File: config.mk
export PLATFORM = asap7
export DESIGN_NAME = issue_unit
export DESIGN_NICKNAME = d
export VERILOG_FILES = /design/src/rtl/tomasulo_pkg.sv /design/src/rtl/rob_alloc.sv /design/src/rtl/issue_unit.sv
export SDC_FILE = /design/constraint.sdc
export NUM_CORES = 1
export LEC_CHECK = 0
export BUFFER_PORTS_ARGS = -buffer_cell BUFx4_ASAP7_75t_R
export CAP_MARGIN = 10
export CORE_MARGIN = 1
export CORE_UTILIZATION = 62
export CORNER = BC
export DETAILED_ROUTE_END_ITERATION = 16
export GPL_ROUTABILITY_DRIVEN = 0
export HOLD_SLACK_MARGIN = 6.0
export PLACE_DENSITY = 0.83
export SYNTH_ARGS = -nofsm -noshare
export SYNTH_HDL_FRONTEND = slang
export SYNTH_HIERARCHICAL = 1
export SYNTH_MINIMUM_KEEP_SIZE = 0
export SYNTH_SLANG_ARGS = --single-unit
File: constraint.sdc
# times in ps, capacitances in fF
create_clock -name clk1 -period 462 [get_ports clk1]
set_input_delay 23.1 -clock clk1 [delete_from_list [all_inputs] [get_ports clk1]]
set_output_delay 23.1 -clock clk1 [all_outputs]
set_load 10 [all_outputs]
File: src/rtl/tomasulo_pkg.sv
// Shared types for the Tomasulo issue stage: class encoding, ROB entry and register status.
// Storage widths below follow the default geometry; instantiations must not exceed them.
package tomasulo_pkg;

    localparam int DEF_NUM_REGS  = 16;
    localparam int DEF_FUNC_W    = 4;
    localparam int DEF_ROB_DEPTH = 8;

    localparam int PKG_REG_W  = $clog2(DEF_NUM_REGS);
    localparam int PKG_FUNC_W = DEF_FUNC_W;
    localparam int PKG_TAG_W  = $clog2(DEF_ROB_DEPTH);

    typedef enum logic [2:0] {
        CLS_ADD = 3'b001,
        CLS_MUL = 3'b010,
        CLS_BR  = 3'b100
    } iss_class_e;

    // Opcode bits [3:2]: 00/01 add, 10 mul, 11 branch.
    function automatic iss_class_e decode_class(input logic [1:0] op_hi);
        case (op_hi)
            2'b10:   return CLS_MUL;
            2'b11:   return CLS_BR;
            default: return CLS_ADD;
        endcase
    endfunction

    typedef struct packed {
        logic [PKG_FUNC_W-1:0] func;
        logic [PKG_REG_W-1:0]  rd;
        logic                  done;
    } rob_entry_t;

    typedef struct packed {
        logic                 busy;
        logic [PKG_TAG_W-1:0] tag;
    } reg_status_t;

endpackage

File: src/rtl/rob_alloc.sv
// Reorder-buffer allocator: wrap-bit head/tail pointers, occupancy and per-entry done bits.
module rob_alloc
    import tomasulo_pkg::*;
#(
    parameter int ROB_DEPTH = DEF_ROB_DEPTH,
    localparam int TAG_W    = $clog2(ROB_DEPTH)
) (
    input  logic                 clk1,
    input  logic                 rst_n,
    input  logic                 alloc_i,
    input  rob_entry_t           alloc_entry_i,
    input  logic                 commit_i,
    input  logic                 cdb_valid_i,
    input  logic [TAG_W-1:0]     cdb_tag_i,
    input  logic                 flush_i,
    output logic                 full_o,
    output logic                 commit_fire_o,
    output logic [TAG_W:0]       count_o,
    output logic [TAG_W-1:0]     head_tag_o,
    output logic [TAG_W-1:0]     tail_tag_o,
    output logic [PKG_REG_W-1:0] head_rd_o,
    output logic [ROB_DEPTH-1:0] done_o
);

    localparam logic [TAG_W:0] PTR_ONE = 1;

    logic [TAG_W:0] head_q, head_d;
    logic [TAG_W:0] tail_q, tail_d;
    rob_entry_t     rob_q [ROB_DEPTH];
    rob_entry_t     rob_d [ROB_DEPTH];
    logic           empty;

    assign empty         = (head_q == tail_q);
    assign full_o        = (head_q[TAG_W-1:0] == tail_q[TAG_W-1:0]) && (head_q[TAG_W] != tail_q[TAG_W]);
    assign count_o       = tail_q - head_q;
    assign commit_fire_o = commit_i && !empty;
    assign head_tag_o    = head_q[TAG_W-1:0];
    assign tail_tag_o    = tail_q[TAG_W-1:0];
    assign head_rd_o     = rob_q[head_tag_o].rd;

    always_comb begin
        for (int i = 0; i < ROB_DEPTH; i++) begin
            done_o[i] = rob_q[i].done;
        end
    end

    // Flush overrides everything; a fresh allocation clears done after any CDB write.
    always_comb begin
        head_d = head_q;
        tail_d = tail_q;
        rob_d  = rob_q;
        if (flush_i) begin
            head_d = '0;
            tail_d = '0;
            for (int i = 0; i < ROB_DEPTH; i++) begin
                rob_d[i].done = 1'b0;
            end
        end else begin
            if (commit_fire_o) begin
                head_d = head_q + PTR_ONE;
            end
            if (cdb_valid_i) begin
                rob_d[cdb_tag_i].done = 1'b1;
            end
            if (alloc_i) begin
                rob_d[tail_tag_o]      = alloc_entry_i;
                rob_d[tail_tag_o].done = 1'b0;
                tail_d                 = tail_q + PTR_ONE;
            end
        end
    end

    always_ff @(posedge clk1 or negedge rst_n) begin
        if (!rst_n) begin
            head_q <= '0;
            tail_q <= '0;
            for (int i = 0; i < ROB_DEPTH; i++) begin
                rob_q[i] <= '0;
            end
        end else begin
            head_q <= head_d;
            tail_q <= tail_d;
            rob_q  <= rob_d;
        end
    end

endmodule

File: src/rtl/issue_unit.sv
// In-order issue stage: ROB tag allocation, destination renaming and a registered dispatch packet.
// Optional same-cycle CDB wakeup of source operands: define ISSUE_CDB_BYPASS_EN.
module issue_unit
    import tomasulo_pkg::*;
#(
    parameter int NUM_REGS  = DEF_NUM_REGS,
    parameter int FUNC_W    = DEF_FUNC_W,
    parameter int ROB_DEPTH = DEF_ROB_DEPTH,
    localparam int REG_W    = $clog2(NUM_REGS),
    localparam int TAG_W    = $clog2(ROB_DEPTH)
) (
    input  logic              clk1,
    input  logic              rst_n,
    input  logic              in_valid,
    output logic              in_ready,
    input  logic [FUNC_W-1:0] in_func,
    input  logic [REG_W-1:0]  in_rs1,
    input  logic [REG_W-1:0]  in_rs2,
    input  logic [REG_W-1:0]  in_rd,
    input  logic [2:0]        rs_avail,
    output logic              disp_valid,
    output logic [2:0]        disp_class,
    output logic [FUNC_W-1:0] disp_func,
    output logic [TAG_W-1:0]  disp_tag,
    output logic [TAG_W-1:0]  disp_src1_tag,
    output logic [TAG_W-1:0]  disp_src2_tag,
    output logic              disp_src1_rdy,
    output logic              disp_src2_rdy,
    input  logic              cdb_valid,
    input  logic [TAG_W-1:0]  cdb_tag,
    input  logic              commit_valid,
    output logic [TAG_W-1:0]  commit_tag,
    input  logic              flush,
    output logic [TAG_W:0]    rob_count
);

    iss_class_e           in_class;
    logic                 is_branch;
    logic                 rob_full;
    logic                 accept;
    logic                 commit_fire;
    logic [TAG_W-1:0]     tail_tag;
    logic [PKG_REG_W-1:0] head_rd;
    logic [REG_W-1:0]     head_rd_idx;
    logic [ROB_DEPTH-1:0] done;
    rob_entry_t           alloc_entry;

    reg_status_t status_q [NUM_REGS];
    reg_status_t status_d [NUM_REGS];
    reg_status_t src1, src2;
    logic [TAG_W-1:0] src1_tag, src2_tag;
    logic             src1_rdy, src2_rdy;

    logic              disp_valid_q;
    logic [2:0]        disp_class_q;
    logic [FUNC_W-1:0] disp_func_q;
    logic [TAG_W-1:0]  disp_tag_q, disp_src1_tag_q, disp_src2_tag_q;
    logic              disp_src1_rdy_q, disp_src2_rdy_q;

    assign in_class    = decode_class(in_func[3:2]);
    assign is_branch   = (in_class == CLS_BR);
    assign in_ready    = !rob_full && (|(rs_avail & in_class)) && !flush;
    assign accept      = in_valid && in_ready;
    assign head_rd_idx = REG_W'(head_rd);
    assign alloc_entry = '{func: PKG_FUNC_W'(in_func), rd: PKG_REG_W'(in_rd), done: 1'b0};

    rob_alloc #(.ROB_DEPTH(ROB_DEPTH)) u_rob (
        .clk1          (clk1),
        .rst_n         (rst_n),
        .alloc_i       (accept),
        .alloc_entry_i (alloc_entry),
        .commit_i      (commit_valid),
        .cdb_valid_i   (cdb_valid),
        .cdb_tag_i     (cdb_tag),
        .flush_i       (flush),
        .full_o        (rob_full),
        .commit_fire_o (commit_fire),
        .count_o       (rob_count),
        .head_tag_o    (commit_tag),
        .tail_tag_o    (tail_tag),
        .head_rd_o     (head_rd),
        .done_o        (done)
    );

    // Sources read the table as it stood before this instruction renames its destination.
    always_comb begin
        src1     = status_q[in_rs1];
        src2     = status_q[in_rs2];
        src1_tag = src1.busy ? TAG_W'(src1.tag) : '0;
        src2_tag = src2.busy ? TAG_W'(src2.tag) : '0;
        src1_rdy = !src1.busy || done[src1_tag];
        src2_rdy = !src2.busy || done[src2_tag];
`ifdef ISSUE_CDB_BYPASS_EN
        if (cdb_valid && src1.busy && (cdb_tag == src1_tag)) src1_rdy = 1'b1;
        if (cdb_valid && src2.busy && (cdb_tag == src2_tag)) src2_rdy = 1'b1;
`endif
    end

    // Commit clears only if the retiring entry is still the newest producer; a rename wins.
    always_comb begin
        status_d = status_q;
        if (flush) begin
            for (int i = 0; i < NUM_REGS; i++) begin
                status_d[i].busy = 1'b0;
            end
        end else begin
            if (commit_fire && status_q[head_rd_idx].busy &&
                (TAG_W'(status_q[head_rd_idx].tag) == commit_tag)) begin
                status_d[head_rd_idx].busy = 1'b0;
            end
            if (accept && !is_branch) begin
                status_d[in_rd] = '{busy: 1'b1, tag: PKG_TAG_W'(tail_tag)};
            end
        end
    end

    always_ff @(posedge clk1 or negedge rst_n) begin
        if (!rst_n) begin
            for (int i = 0; i < NUM_REGS; i++) begin
                status_q[i] <= '0;
            end
        end else begin
            status_q <= status_d;
        end
    end

    always_ff @(posedge clk1 or negedge rst_n) begin
        if (!rst_n) begin
            disp_valid_q    <= 1'b0;
            disp_class_q    <= '0;
            disp_func_q     <= '0;
            disp_tag_q      <= '0;
            disp_src1_tag_q <= '0;
            disp_src2_tag_q <= '0;
            disp_src1_rdy_q <= 1'b0;
            disp_src2_rdy_q <= 1'b0;
        end else begin
            disp_valid_q <= accept;
            if (accept) begin
                disp_class_q    <= in_class;
                disp_func_q     <= in_func;
                disp_tag_q      <= tail_tag;
                disp_src1_tag_q <= src1_tag;
                disp_src2_tag_q <= src2_tag;
                disp_src1_rdy_q <= src1_rdy;
                disp_src2_rdy_q <= src2_rdy;
            end
        end
    end

    assign disp_valid    = disp_valid_q;
    assign disp_class    = disp_class_q;
    assign disp_func     = disp_func_q;
    assign disp_tag      = disp_tag_q;
    assign disp_src1_tag = disp_src1_tag_q;
    assign disp_src2_tag = disp_src2_tag_q;
    assign disp_src1_rdy = disp_src1_rdy_q;
    assign disp_src2_rdy = disp_src2_rdy_q;

endmodule

# Word level (Yosys, flattened, before mapping)
# Index checks and enable logic that the tools add are counted.
# classes
n_addsub	3
multipliers	0
div_mod_pow	0
n_lt_le_gt_ge	13
eq_ne	7
shifts	0
n_mux	68
n_bitwise	8
reduce_logical	23
# op_table
op	count
72-bit bitwise mux	3
72-bit two-way mux	3
64-bit two-way mux	3
64-bit bitwise mux	2
9-bit demux with 3-bit select	3
4-bit binary-select mux with 4-bit select	3
4-bit two-way mux	12
4-bit demux with 4-bit select	2
1-bit two-way mux	28
9-bit binary-select mux with 3-bit select	1
5-bit greater-or-equal comparator (second input constant)	4
4-bit NOT with 5-bit output	4
4-bit greater-or-equal comparator (second input constant)	3
1-bit logical AND	12
3-bit NOT with 4-bit output	3
5-bit by 1-bit < comparator with 1-bit output (second input constant)	2
5-bit two-way mux	2
9-bit two-way mux	1
4-bit by 1-bit adder with 4-bit output (second input constant)	2
3-bit by 4-bit < comparator with 1-bit output (second input constant)	2
4-bit by 1-bit < comparator with 1-bit output (second input constant)	2
1-bit binary-select mux with 3-bit select	2
3-bit == test	2
1-bit zero test	6
other kinds (11)	15
# totals
ff_bits	163
latch_bits	0
ram_bits	0
mem_bits_ro	0
input_bits	28
out_inout_bits	27
n_memories	0

# Depth between registers and ports, before layout
# Gate-level depths: netlist (run 1).
# logic_depth
depth_word	15
ltp_mapped	17
ltp_nobuf	13

# Modules after synthesis
# Netlist (run 1), hierarchy kept.
# modules_own_cells
module	instances	cells_per_inst	area_per_inst_um2	seq_area_each_um2
issue_unit	1	774	94.114	31.464
rob_alloc	1	303	41.786	18.196

# Worst setup path after synthesis (run 1)
# Ideal clock, no wire load.
# synth_timing
path_type	register -> register
from	register u_rob.head_q[1]
to	register status_q[35] (netlist name)
setup_time_ps	14.9
arrival_ps	359.6
setup_slack_ps	87.4
stages_incl_launch_ff	18
synth_period_minus_slack_ps	374.6
path_cell_list	DFFASRHQNx1 > BUFx6f > BUFx6f > INVx2 > OA211x2 > AO21x1 > OA21x2 > BUFx3 > BUFx2 > BUFx2 > AO21x1 > AO21x1 > AO21x1 > AO21x1 > XOR2x2 > NOR2x1 > AND2x2 > AOI21x1
# synth_rtl
item	line_no	source
from (decl)	rob_alloc.sv:27	logic [TAG_W:0] head_q, head_d;
from (signal assigned)	rob_alloc.sv:75	head_q <= '0;
from (signal assigned)	rob_alloc.sv:81	head_q <= head_d;
to (signal assigned)	issue_unit.sv:123	status_q <= status_d;
to (decl)	issue_unit.sv:48	reg_status_t status_q [NUM_REGS];

==> results of run 1 <==
[metrics by stage]
| stage | total power (µW) | worst slack (ps) |
|---|---|---|
| 6_report | 1566 | 59.95 |
| 5_1_grt | 1605 | 56.40 |
| 4_1_cts | 1558 | 68.58 |
| 3_5_place_dp | 1085 | 75.01 |
| 3_3_place_gp | 1081 | 76.99 |
| 2_1_floorplan | 1004 | 87.44 |
[layout by cell type (no fill, tap or decap), drive strengths merged]
master	count
DFFASRHQN	131
AND4	6
NOR2	27
OR5	4
OA31	2
AO32	2
OR3	48
FA	1
AO22	6
CKINVDC	2
AND3	37
INV	127
OA21	109
AOI211	4
OAI21	13
BUF	124
OA211	105
XOR2	5
NAND2	186
NOR3	2
AO21	69
OR4	15
OR2	17
AOI221	1
AND5	1
AOI21	18
XNOR2	7
AND2	49
TIEHI	131
NAND3	2
[sequential cells by signal (all words and copies together) (netlist names), 4 cells and up]
signal        flops
status_q         64
u_rob/rob_q      32
u_rob/done_o      8
disp_func         4
u_rob/head_q      4
u_rob/tail_q      4
[area by class of cell]
type	instances	area, µm²	area share
clock buffers	21	4.082	0.02691
clock inverters	11	1.545	0.01019
inverters	118	5.365	0.03536
multi-input cells	736	72.91	0.4806
flip-flops and latches	131	49.66	0.3273
well taps	108	3.149	0.02076
tie cells	131	5.730	0.03777
repair buffers	103	9.273	0.06112
[worst min-delay path by stage]
stage,from,cells past startpoint,to
final,commit_valid,5,u_rob/head_q[0]
after global routing,commit_valid,5,u_rob/head_q[0]
after CTS,commit_valid,5,u_rob/head_q[0]
after detailed placement,disp_class[0],1,disp_class[0]
after global placement,disp_class[0],1,disp_class[0]
after floorplan,rst_n,0,disp_class[0]
[Yosys cell counts, types with 18 or more instances]
cell | count | share of area
NAND2x1 | 186 | 0.12
DFFASRHQNx1 | 131 | 0.37
INVx1 | 109 | 0.035
OA21x2 | 109 | 0.082
OA211x2 | 105 | 0.090
AO21x1 | 69 | 0.044
BUFx2 | 65 | 0.035
AND2x2 | 49 | 0.032
OR3x1 | 48 | 0.031
AND3x1 | 37 | 0.024
NOR2x1 | 25 | 0.016
AOI21x1 | 18 | 0.015
[logic make-up after synthesis]
| family | Yosys count |
|---|---|
| buf+inv | 207 |
| other cells | 3 |
| compound gates | 329 |
| fa+ha+maj | 1 |
| flops | 131 |
| simple gates | 394 |
| xor+xnor | 12 |
[routing by layer]
layer  vias up  routed length [µm]  part of all wire  GRT usage
M4          72                 431              0.14    0.03894
M5           0                  49             0.016    0.02218
M1        3816                   -                 -          -
M3         903                1565              0.50     0.2716
M2        5704                1094              0.35     0.3293
M7           -                   0                 0          0
M6           0                   0                 0          0
[tightest hold or removal path, stage by stage]
cell	delay [ps]
BUFx2	10
BUFx4	18
AND2x2	15
NAND2x1	6
AND3x1	12
[where the power goes]
| group | internal, µW | switching [µW] |
|---|---|---|
| clock | 264 | 205 |
| sequential | 417 | 57.5 |
| combinational | 303 | 319 |
[repair_timing]
action / 4_1_cts / 5_1_grt
hold buffers: 39 / 1
endpoints found under the hold margin: 70 / 3
endpoints found under the setup margin: 0 / 0
==> impl_metrics.yaml, run 1 <==
final_layout:
  area_growth_pct: 11.64
  fin_util: 0.7059
  final_cells: 1359
  diodes: 0
  fin_area_um2: 151.7
  nFillCells: 1135
  drive_gt1_frac: 0.3525
  nets: 1267
global_routing:
  grt_first_pass_wirelength_um: 4847
  grt_pass1_vias: 9135
  grt_max_degree: 114
  gr-total-overflow: 0
  grt_usage: 0.1352
cts:
  cts_resized: 0
  numCtsBuffers: 17
  htree_levels: 4
  cts.sinks: 131
  postCtsSetupBuffers: 0
  cts_buffer_depth: 2
  root_buffer: "BUFx4"
  clk_latency_ps: 64
  cts_tree: "built"
  cts.clk_slew.worst_paths_ps: 13
route:
  postRouteAntennaNets: 0
  drc: 0
  vias: 10495
  detail_route.first_pass.iterations: 5
  wl_um: 3141
  drt_first_iter_violations: 267
  avgRoutedWirePerCell_um: 2.311
  via_per_inst: 7.723
sta:
  hold_viol_final: 0
  worstMarginPinSlew_ps: 288.1
  finalClockSkew_ps: 4.423
  setup_violations: 0
  fin_crit_sh: 0.8702
  period_needed_ps: 402.0
  relSlewSlack: 0.09965
  tns_ps: 0
  drv_slew: 0
  hold_ws_ps: 9.895
  rsz0062_at_grt: "no"
  max_freq_mhz: 2487
worst_setup_path:
  required_ps: 517
  cp_slowest_stage_delay_ps: 45
  path_buf_inv: 2
  crit_chain: "BUFx3, NAND2x1, OA211x2, OR3x1, OA21x2, INVx1, OA211x2, OR3x1, AND3x1, OR2x2, XNOR2x2, AND5x1, AND2x2, AOI21x1"
  arrival_ps: 457
  cp_top_family: "simple AND/OR/NAND/NOR gates"
  r2r_slack_ps: 60
  r2r_start: "u_rob/head_q[1]"
  slowest_stage: "OA211x2"
  critPathLaunchType: "flip-flop"
  crit_path_max_fanout: 27
  worst-setup-path-type: "reg -> reg"
  r2r_cells: 14
  r2r-end: "status_q[23]"
  crit_cells: 14
  end_kind: "flip-flop"
  critPathLaunch: "u_rob/head_q[1]"
  crit_end: "status_q[23]"
synthesis:
  synth_adder_area_share: 0.001502
  synth_warnings: 33
  synth-simple-area-share: 0.2601
  synth_comb_area_leader: "compound AO/OA/AOI/OAI gates"
  synthDistinctLibCells: 41
  ys_ff_latch: 131
  async_reset_ff_frac: 1.000
  synthCells: 1077
  syn_area_um2: 135.9
  synth.avg_cell_area_um2: 0.1262
  synth-xor-area-share: 0.01438
  synth_seq_area_share: 0.3654
  synth-main-ff-cell: "DFFASRHQNx1"
  synth-compound-area-share: 0.2606
power_and_ir_drop:
  max-vdd-ir-drop_mv: 3.695
  leakagePower_uw: 0.08756
  cellPowerDensity_mw_per_mm2: 10320
die:
  fp.dieW_um: 16.81
  fp-row-count: 54
  initial_core_util: 0.6323
  fp.dieH_um: 16.81
  ios: 55
  die_area_um2: 282.4
  core_area_um2: 214.9
place:
  place_inst: 1287
  placement.io_buffers: 54
  hpwl_um: 2170
  placedInstanceArea_um2: 143.2
flow_run:
  cap_violations: 0
run_status:
  outcome: "complete, no violations"
hold_path:
  hold_class: "in -> reg"
Power figures use the tool's default switching activity.
==> inputs of run 2 (changes only) <==
CORE_UTILIZATION = 36   (was 62)
PLACE_DENSITY = default   (was 0.83)
==> impl_metrics.yaml, run 2 (synthesized netlist as in run 1, its figures left out) <==
run_status:
  outcome: "complete, no violations"
final_layout:
  final_cells: 1397
  fin_area_um2: 152.8
  drive_gt1_frac: 0.3546
  area_growth_pct: 12.43
  final_cell_mix: "186 x NAND2x1, 131 x DFFASRHQNx1, 131 x TIEHIx1"
  final_common_cell: "NAND2x1"
  nets: 1272
  largest_reg_flops: 64
  regMostFlops: "status_q"
  diodes: 0
route:
  drc: 0
  wl_um: 3318
  avgRoutedWirePerCell_um: 2.375
  postRouteAntennaNets: 0
  detail_route.first_pass.iterations: 4
  drt-m2-wl_um: 1378
  wl_m3_um: 1612
  drt_first_iter_violations: 311
  via_per_inst: 7.405
  wl_m4_um: 275
  vias: 10345
sta:
  worstMarginPinSlew_ps: 220.5
  finalClockSkew_ps: 4.910
  drv_slew: 0
  max_freq_mhz: 2450
  rsz0062_at_grt: "no"
  relSlewSlack: 0.3109
  fin_crit_sh: 0.8834
  setup_violations: 0
  period_needed_ps: 408.1
  fin_ws_ps: 53.86
  hold_ws_ps: 10.59
  hold_viol_final: 0
  tns_ps: 0
global_routing:
  gr-total-overflow: 0
  grt_usage: 0.08637
  grt_first_pass_wirelength_um: 4946
  grt_pass1_vias: 8879
  grt_max_degree: 69
worst_setup_path:
  crit_path_max_fanout: 19
  end_kind: "flip-flop"
  required_ps: 517
  arrival_ps: 464
  worst-setup-path-type: "reg -> reg"
  critPathLaunchType: "flip-flop"
die:
  fp.dieW_um: 21.43
  initial_core_util: 0.3657
  fp-row-count: 71
  ios: 55
  fp.dieH_um: 21.43
  die_area_um2: 459.2
  core_area_um2: 371.6
cts:
  cts_tree: "built"
  cts.sinks: 131
  htree_levels: 4
  root_buffer: "BUFx4"
  cts_buffer_depth: 2
  cts_resized: 0
  numCtsBuffers: 17
  clk_latency_ps: 64
  cts.clk_slew.worst_paths_ps: 12
place:
  placement.io_buffers: 54
  place_inst: 1322
  post-place-ws_ps: 64.98
  hpwl_um: 2386
  placedInstanceArea_um2: 144.3
flow_run:
  cap_violations: 0
hold_path:
  hold_class: "in -> reg"
power_and_ir_drop:
  cellPowerDensity_mw_per_mm2: 10200
  max-vdd-ir-drop_mv: 3.171
  leakagePower_uw: 0.08763
[run 2: power breakdown]
group,switching [µW],internal (µW),total [µW]
Clock,191,268,458
Sequential,59.2,417,477
Combinational,318,305,623
[run 2: path summary, 6_finish.rpt]
kind,startpoint,end,slack [ps],cells after the start
max in group asynchronous,rst_n,status_q[60],346,6
min,cdb_tag[0],u_rob/done_o[3],11,4
min reg2reg,disp_class[0],disp_class[0],40,1
max reg2reg,u_rob/head_q[1],status_q[59],54,13
max,u_rob/head_q[1],status_q[59],54,13
min in group asynchronous,rst_n,status_q[25],17,6
[run 2: repair_timing]
| item | 4_1_cts | 5_1_grt |
|---|---|---|
| setup buffers | 0 | 0 |
| hold endpoints to repair | 115 | 1 |
| hold buffers | 43 | 1 |
[run 2: final cells by class]
type	instances	area, µm²
clock buffer	22	4.257
fill	1951	218.8
tie	131	5.730
inverter	118	5.365
tap	142	4.141
sequential	131	49.66
multi-input combinational	736	72.91
clock inverter	9	1.021
timing repair buffer	108	9.710
[run 2: routing by layer]
| metal | GRT usage | share of wire |
|---|---|---|
| M2 | 0.2157 | 0.42 |
| M3 | 0.1718 | 0.49 |
| M4 | 0.01794 | 0.083 |
| M5 | 0.01514 | 0.015 |
| M6 | 0 | 0 |
| M7 | 0 | 0 |
[run 2: through the flow]
| step | power (µW) | utilization |
|---|---|---|
| finish | 1558 | 0.4112 |
| floorplan | 1004 | - |
| global route | 1602 | 0.4112 |
| global placement | 1089 | 0.3883 |
| CTS | 1560 | 0.4110 |
| detailed placement | 1092 | 0.3883 |
[run 2: worst max-delay path, cell delays in order, from the launching register on]
cell and delay (ps):
DFFASRHQNx1 75, INVx2 25, OA211x2 22, AO21x1 12, OA21x2 32, INVx1 42, OA211x2 46, OR3x1 21
AND3x1 13, OR2x2 16, XNOR2x2 20, AND5x1 33, AND2x2 25, AOI21x1 10
==> inputs of run 3 (changes only) <==
SYNTH_HIERARCHICAL = default   (was 1)
SYNTH_MINIMUM_KEEP_SIZE = default   (was 0)
==> impl_metrics.yaml, run 3 <==
run_status:
  outcome: "complete, no violations"
cts:
  numCtsBuffers: 17
  cts.clk_slew.worst_paths_ps: 12
  cts_tree: "built"
  cts_resized: 0
  root_buffer: "BUFx4"
  clk_latency_ps: 66
  htree_levels: 4
  cts.sinks: 131
  cts_buffer_depth: 2
worst_setup_path:
  crit_chain: "INVx1, AO21x1, OAI22x1, OR2x2, OA21x2, AO32x1, OR4x1, XNOR2x1, OR5x1, OA21x2"
  arrival_ps: 475
  cp_slowest_stage_delay_ps: 74
  crit_path_max_fanout: 32
  cp_top_family: "simple AND/OR/NAND/NOR gates"
  slowest_stage: "DFFASRHQNx1"
  path_buf_inv: 1
  end_kind: "flip-flop"
  required_ps: 520
  worst-setup-path-type: "reg -> reg"
  crit_top_cell: "OA21x2"
  critPathLaunchType: "flip-flop"
sta:
  period_needed_ps: 416.6
  setup_violations: 0
  hold_viol_final: 0
  relSlewSlack: 0.4979
  tns_ps: 0
  rsz0062_at_grt: "no"
  drv_slew: 0
  fin_crit_sh: 0.9018
  worstMarginPinSlew_ps: 160.7
  max_freq_mhz: 2400
  finalClockSkew_ps: 5.056
power_and_ir_drop:
  cellPowerDensity_mw_per_mm2: 11160
  leakagePower_uw: 0.08178
  max-vdd-ir-drop_mv: 3.585
synthesis:
  ys_ff_latch: 131
  synth_top_area_cell: "DFFASRHQNx1"
  yosysMostFrequentCell: "NAND2x1"
  synth_common_cells: "144 x NAND2x1, 131 x DFFASRHQNx1, 117 x AO21x1, 101 x INVx1, 84 x OA21x2"
  synthCells: 1013
  syn_area_um2: 129.4
  synth_warnings: 1
  synth_area_leaders: "DFFASRHQNx1 38%, NAND2x1 9.7%, AO21x1 7.9%"
  synthDistinctLibCells: 38
  synth_seq_area_share: 0.3837
  synth.avg_cell_area_um2: 0.1278
  synth-main-ff-cell: "DFFASRHQNx1"
  async_reset_ff_frac: 1.000
  synth.top_cell.area_share: 0.3837
final_layout:
  fin_util: 0.4226
  drive_gt1_frac: 0.3096
  final_cell_mix: "144 x NAND2x1, 131 x DFFASRHQNx1, 131 x TIEHIx1"
  nFillCells: 1815
  nets: 1226
  area_growth_pct: 14.98
  regMostFlops: "status_q"
  diodes: 0
  final_common_cell: "NAND2x1"
  largest_reg_flops: 64
route:
  vias: 10182
  wl_m3_um: 1612
  drt_first_iter_violations: 377
  detail_route.first_pass.iterations: 4
  postRouteAntennaNets: 0
  wl_um: 3374
  via_per_inst: 7.565
  top_layer_used: "M6"
  avgRoutedWirePerCell_um: 2.507
  drt-m2-wl_um: 1391
  wl_m4_um: 304
  drc: 0
place:
  placement.io_buffers: 54
  hpwl_um: 2378
hold_path:
  hold_class: "in -> async"
global_routing:
  grt_max_degree: 94
  grt_first_pass_wirelength_um: 5038
  grt_usage: 0.09345
  gr-total-overflow: 0
  grt_pass1_vias: 8751
die:
  fp-row-count: 69
  fp.dieW_um: 20.96
  ios: 55
  die_area_um2: 439.3
  initial_core_util: 0.3675
  core_area_um2: 352.1
  fp.dieH_um: 20.96
flow_run:
  cap_violations: 0
run 3: changes by cell type after synthesis, sizes merged, moves of 9 or more:
| cell | change |
|---|---|
| AO21 | +48 |
| AND2 | -11 |
| INV | -15 |
| OA21 | -25 |
| OR5 | +9 |
| BUF | -14 |
| OR4 | -11 |
| NOR2 | +36 |
| AND3 | -16 |
| OA211 | -29 |
| NAND2 | -39 |
| AOI21 | -14 |
run 3: kinds of logic after synthesis:
group           Yosys count  share of synthesized area
other cells               1                  0.0003380
xor+xnor                 10                    0.01251
buf+inv                 178                    0.08033
simple gates            367                     0.2561
flops                   131                     0.3837
fa+ha+maj                 2                   0.003155
compound gates          324                     0.2639
run 3: final timing paths:
kind	from	endpoint	slack, ps	cells after the start
setup / recovery	u_rob.head_q[1]	status_q[15]	45	10
hold / removal	rst_n	status_q[16]	6	4
setup reg to reg	u_rob.head_q[1]	status_q[15]	45	10
hold reg to reg	disp_src2_rdy	disp_src2_rdy	40	1
max in group asynchronous	rst_n	disp_src1_tag[0]	355	5
min in group clk1	cdb_tag[1]	u_rob.done_o[7]	9	4
run 3: tightest hold or removal path: stages:
cell and delay [ps]:
BUFx2 10, BUFx2 11, BUFx2 11, BUFx4 28
run 3: metal layers:
metal | track usage | vias up
M1 | - | 3694
M2 | 0.2330 | 5817
M3 | 0.1825 | 610
M4 | 0.02368 | 58
M5 | 0.01658 | 3
M6 | 0 | 0
M7 | 0 | -
run 3: metrics by stage:
step	area, µm²	hold WS (ps)	setup WS [ps]	cells	power (µW)
2_1_floorplan	135.1	6.197	115.9	1143	1107
3_3_place_gp	139.5	39.28	63.73	1268	1193
3_5_place_dp	139.5	39.60	57.67	1268	1196
4_1_cts	148.3	6.516	53.19	1343	1659
5_1_grt	148.8	6.467	38.91	1346	1709
6_report	148.8	5.765	45.38	1346	1661
run 3: cell type report:
cell class,count,area [µm²],share of cell area
repair buffers,109,9.944,0.06682
tie cells,131,5.730,0.03851
well taps,138,4.024,0.02704
flip-flops and latches,131,49.66,0.3337
clock inverters,12,1.764,0.01186
clock buffers,19,3.835,0.02577
multi-input cells,703,69.31,0.4658
inverters,103,4.534,0.03047
run 3: power breakdown:
part / total, µW / switching [µW] / leakage (µW) / internal (µW)
sequential: 500 / 68.5 / 0.0152 / 431
combinational: 707 / 381 / 0.0620 / 326
clock: 455 / 203 / 0.00455 / 252
total: 1660 / 652 / 0.0818 / 1010
run 3: timing repair:
action / 4_1_cts / 5_1_grt
hold endpoints to repair: 101 / 37
hold buffers: 44 / 2
setup buffers: 0 / 0
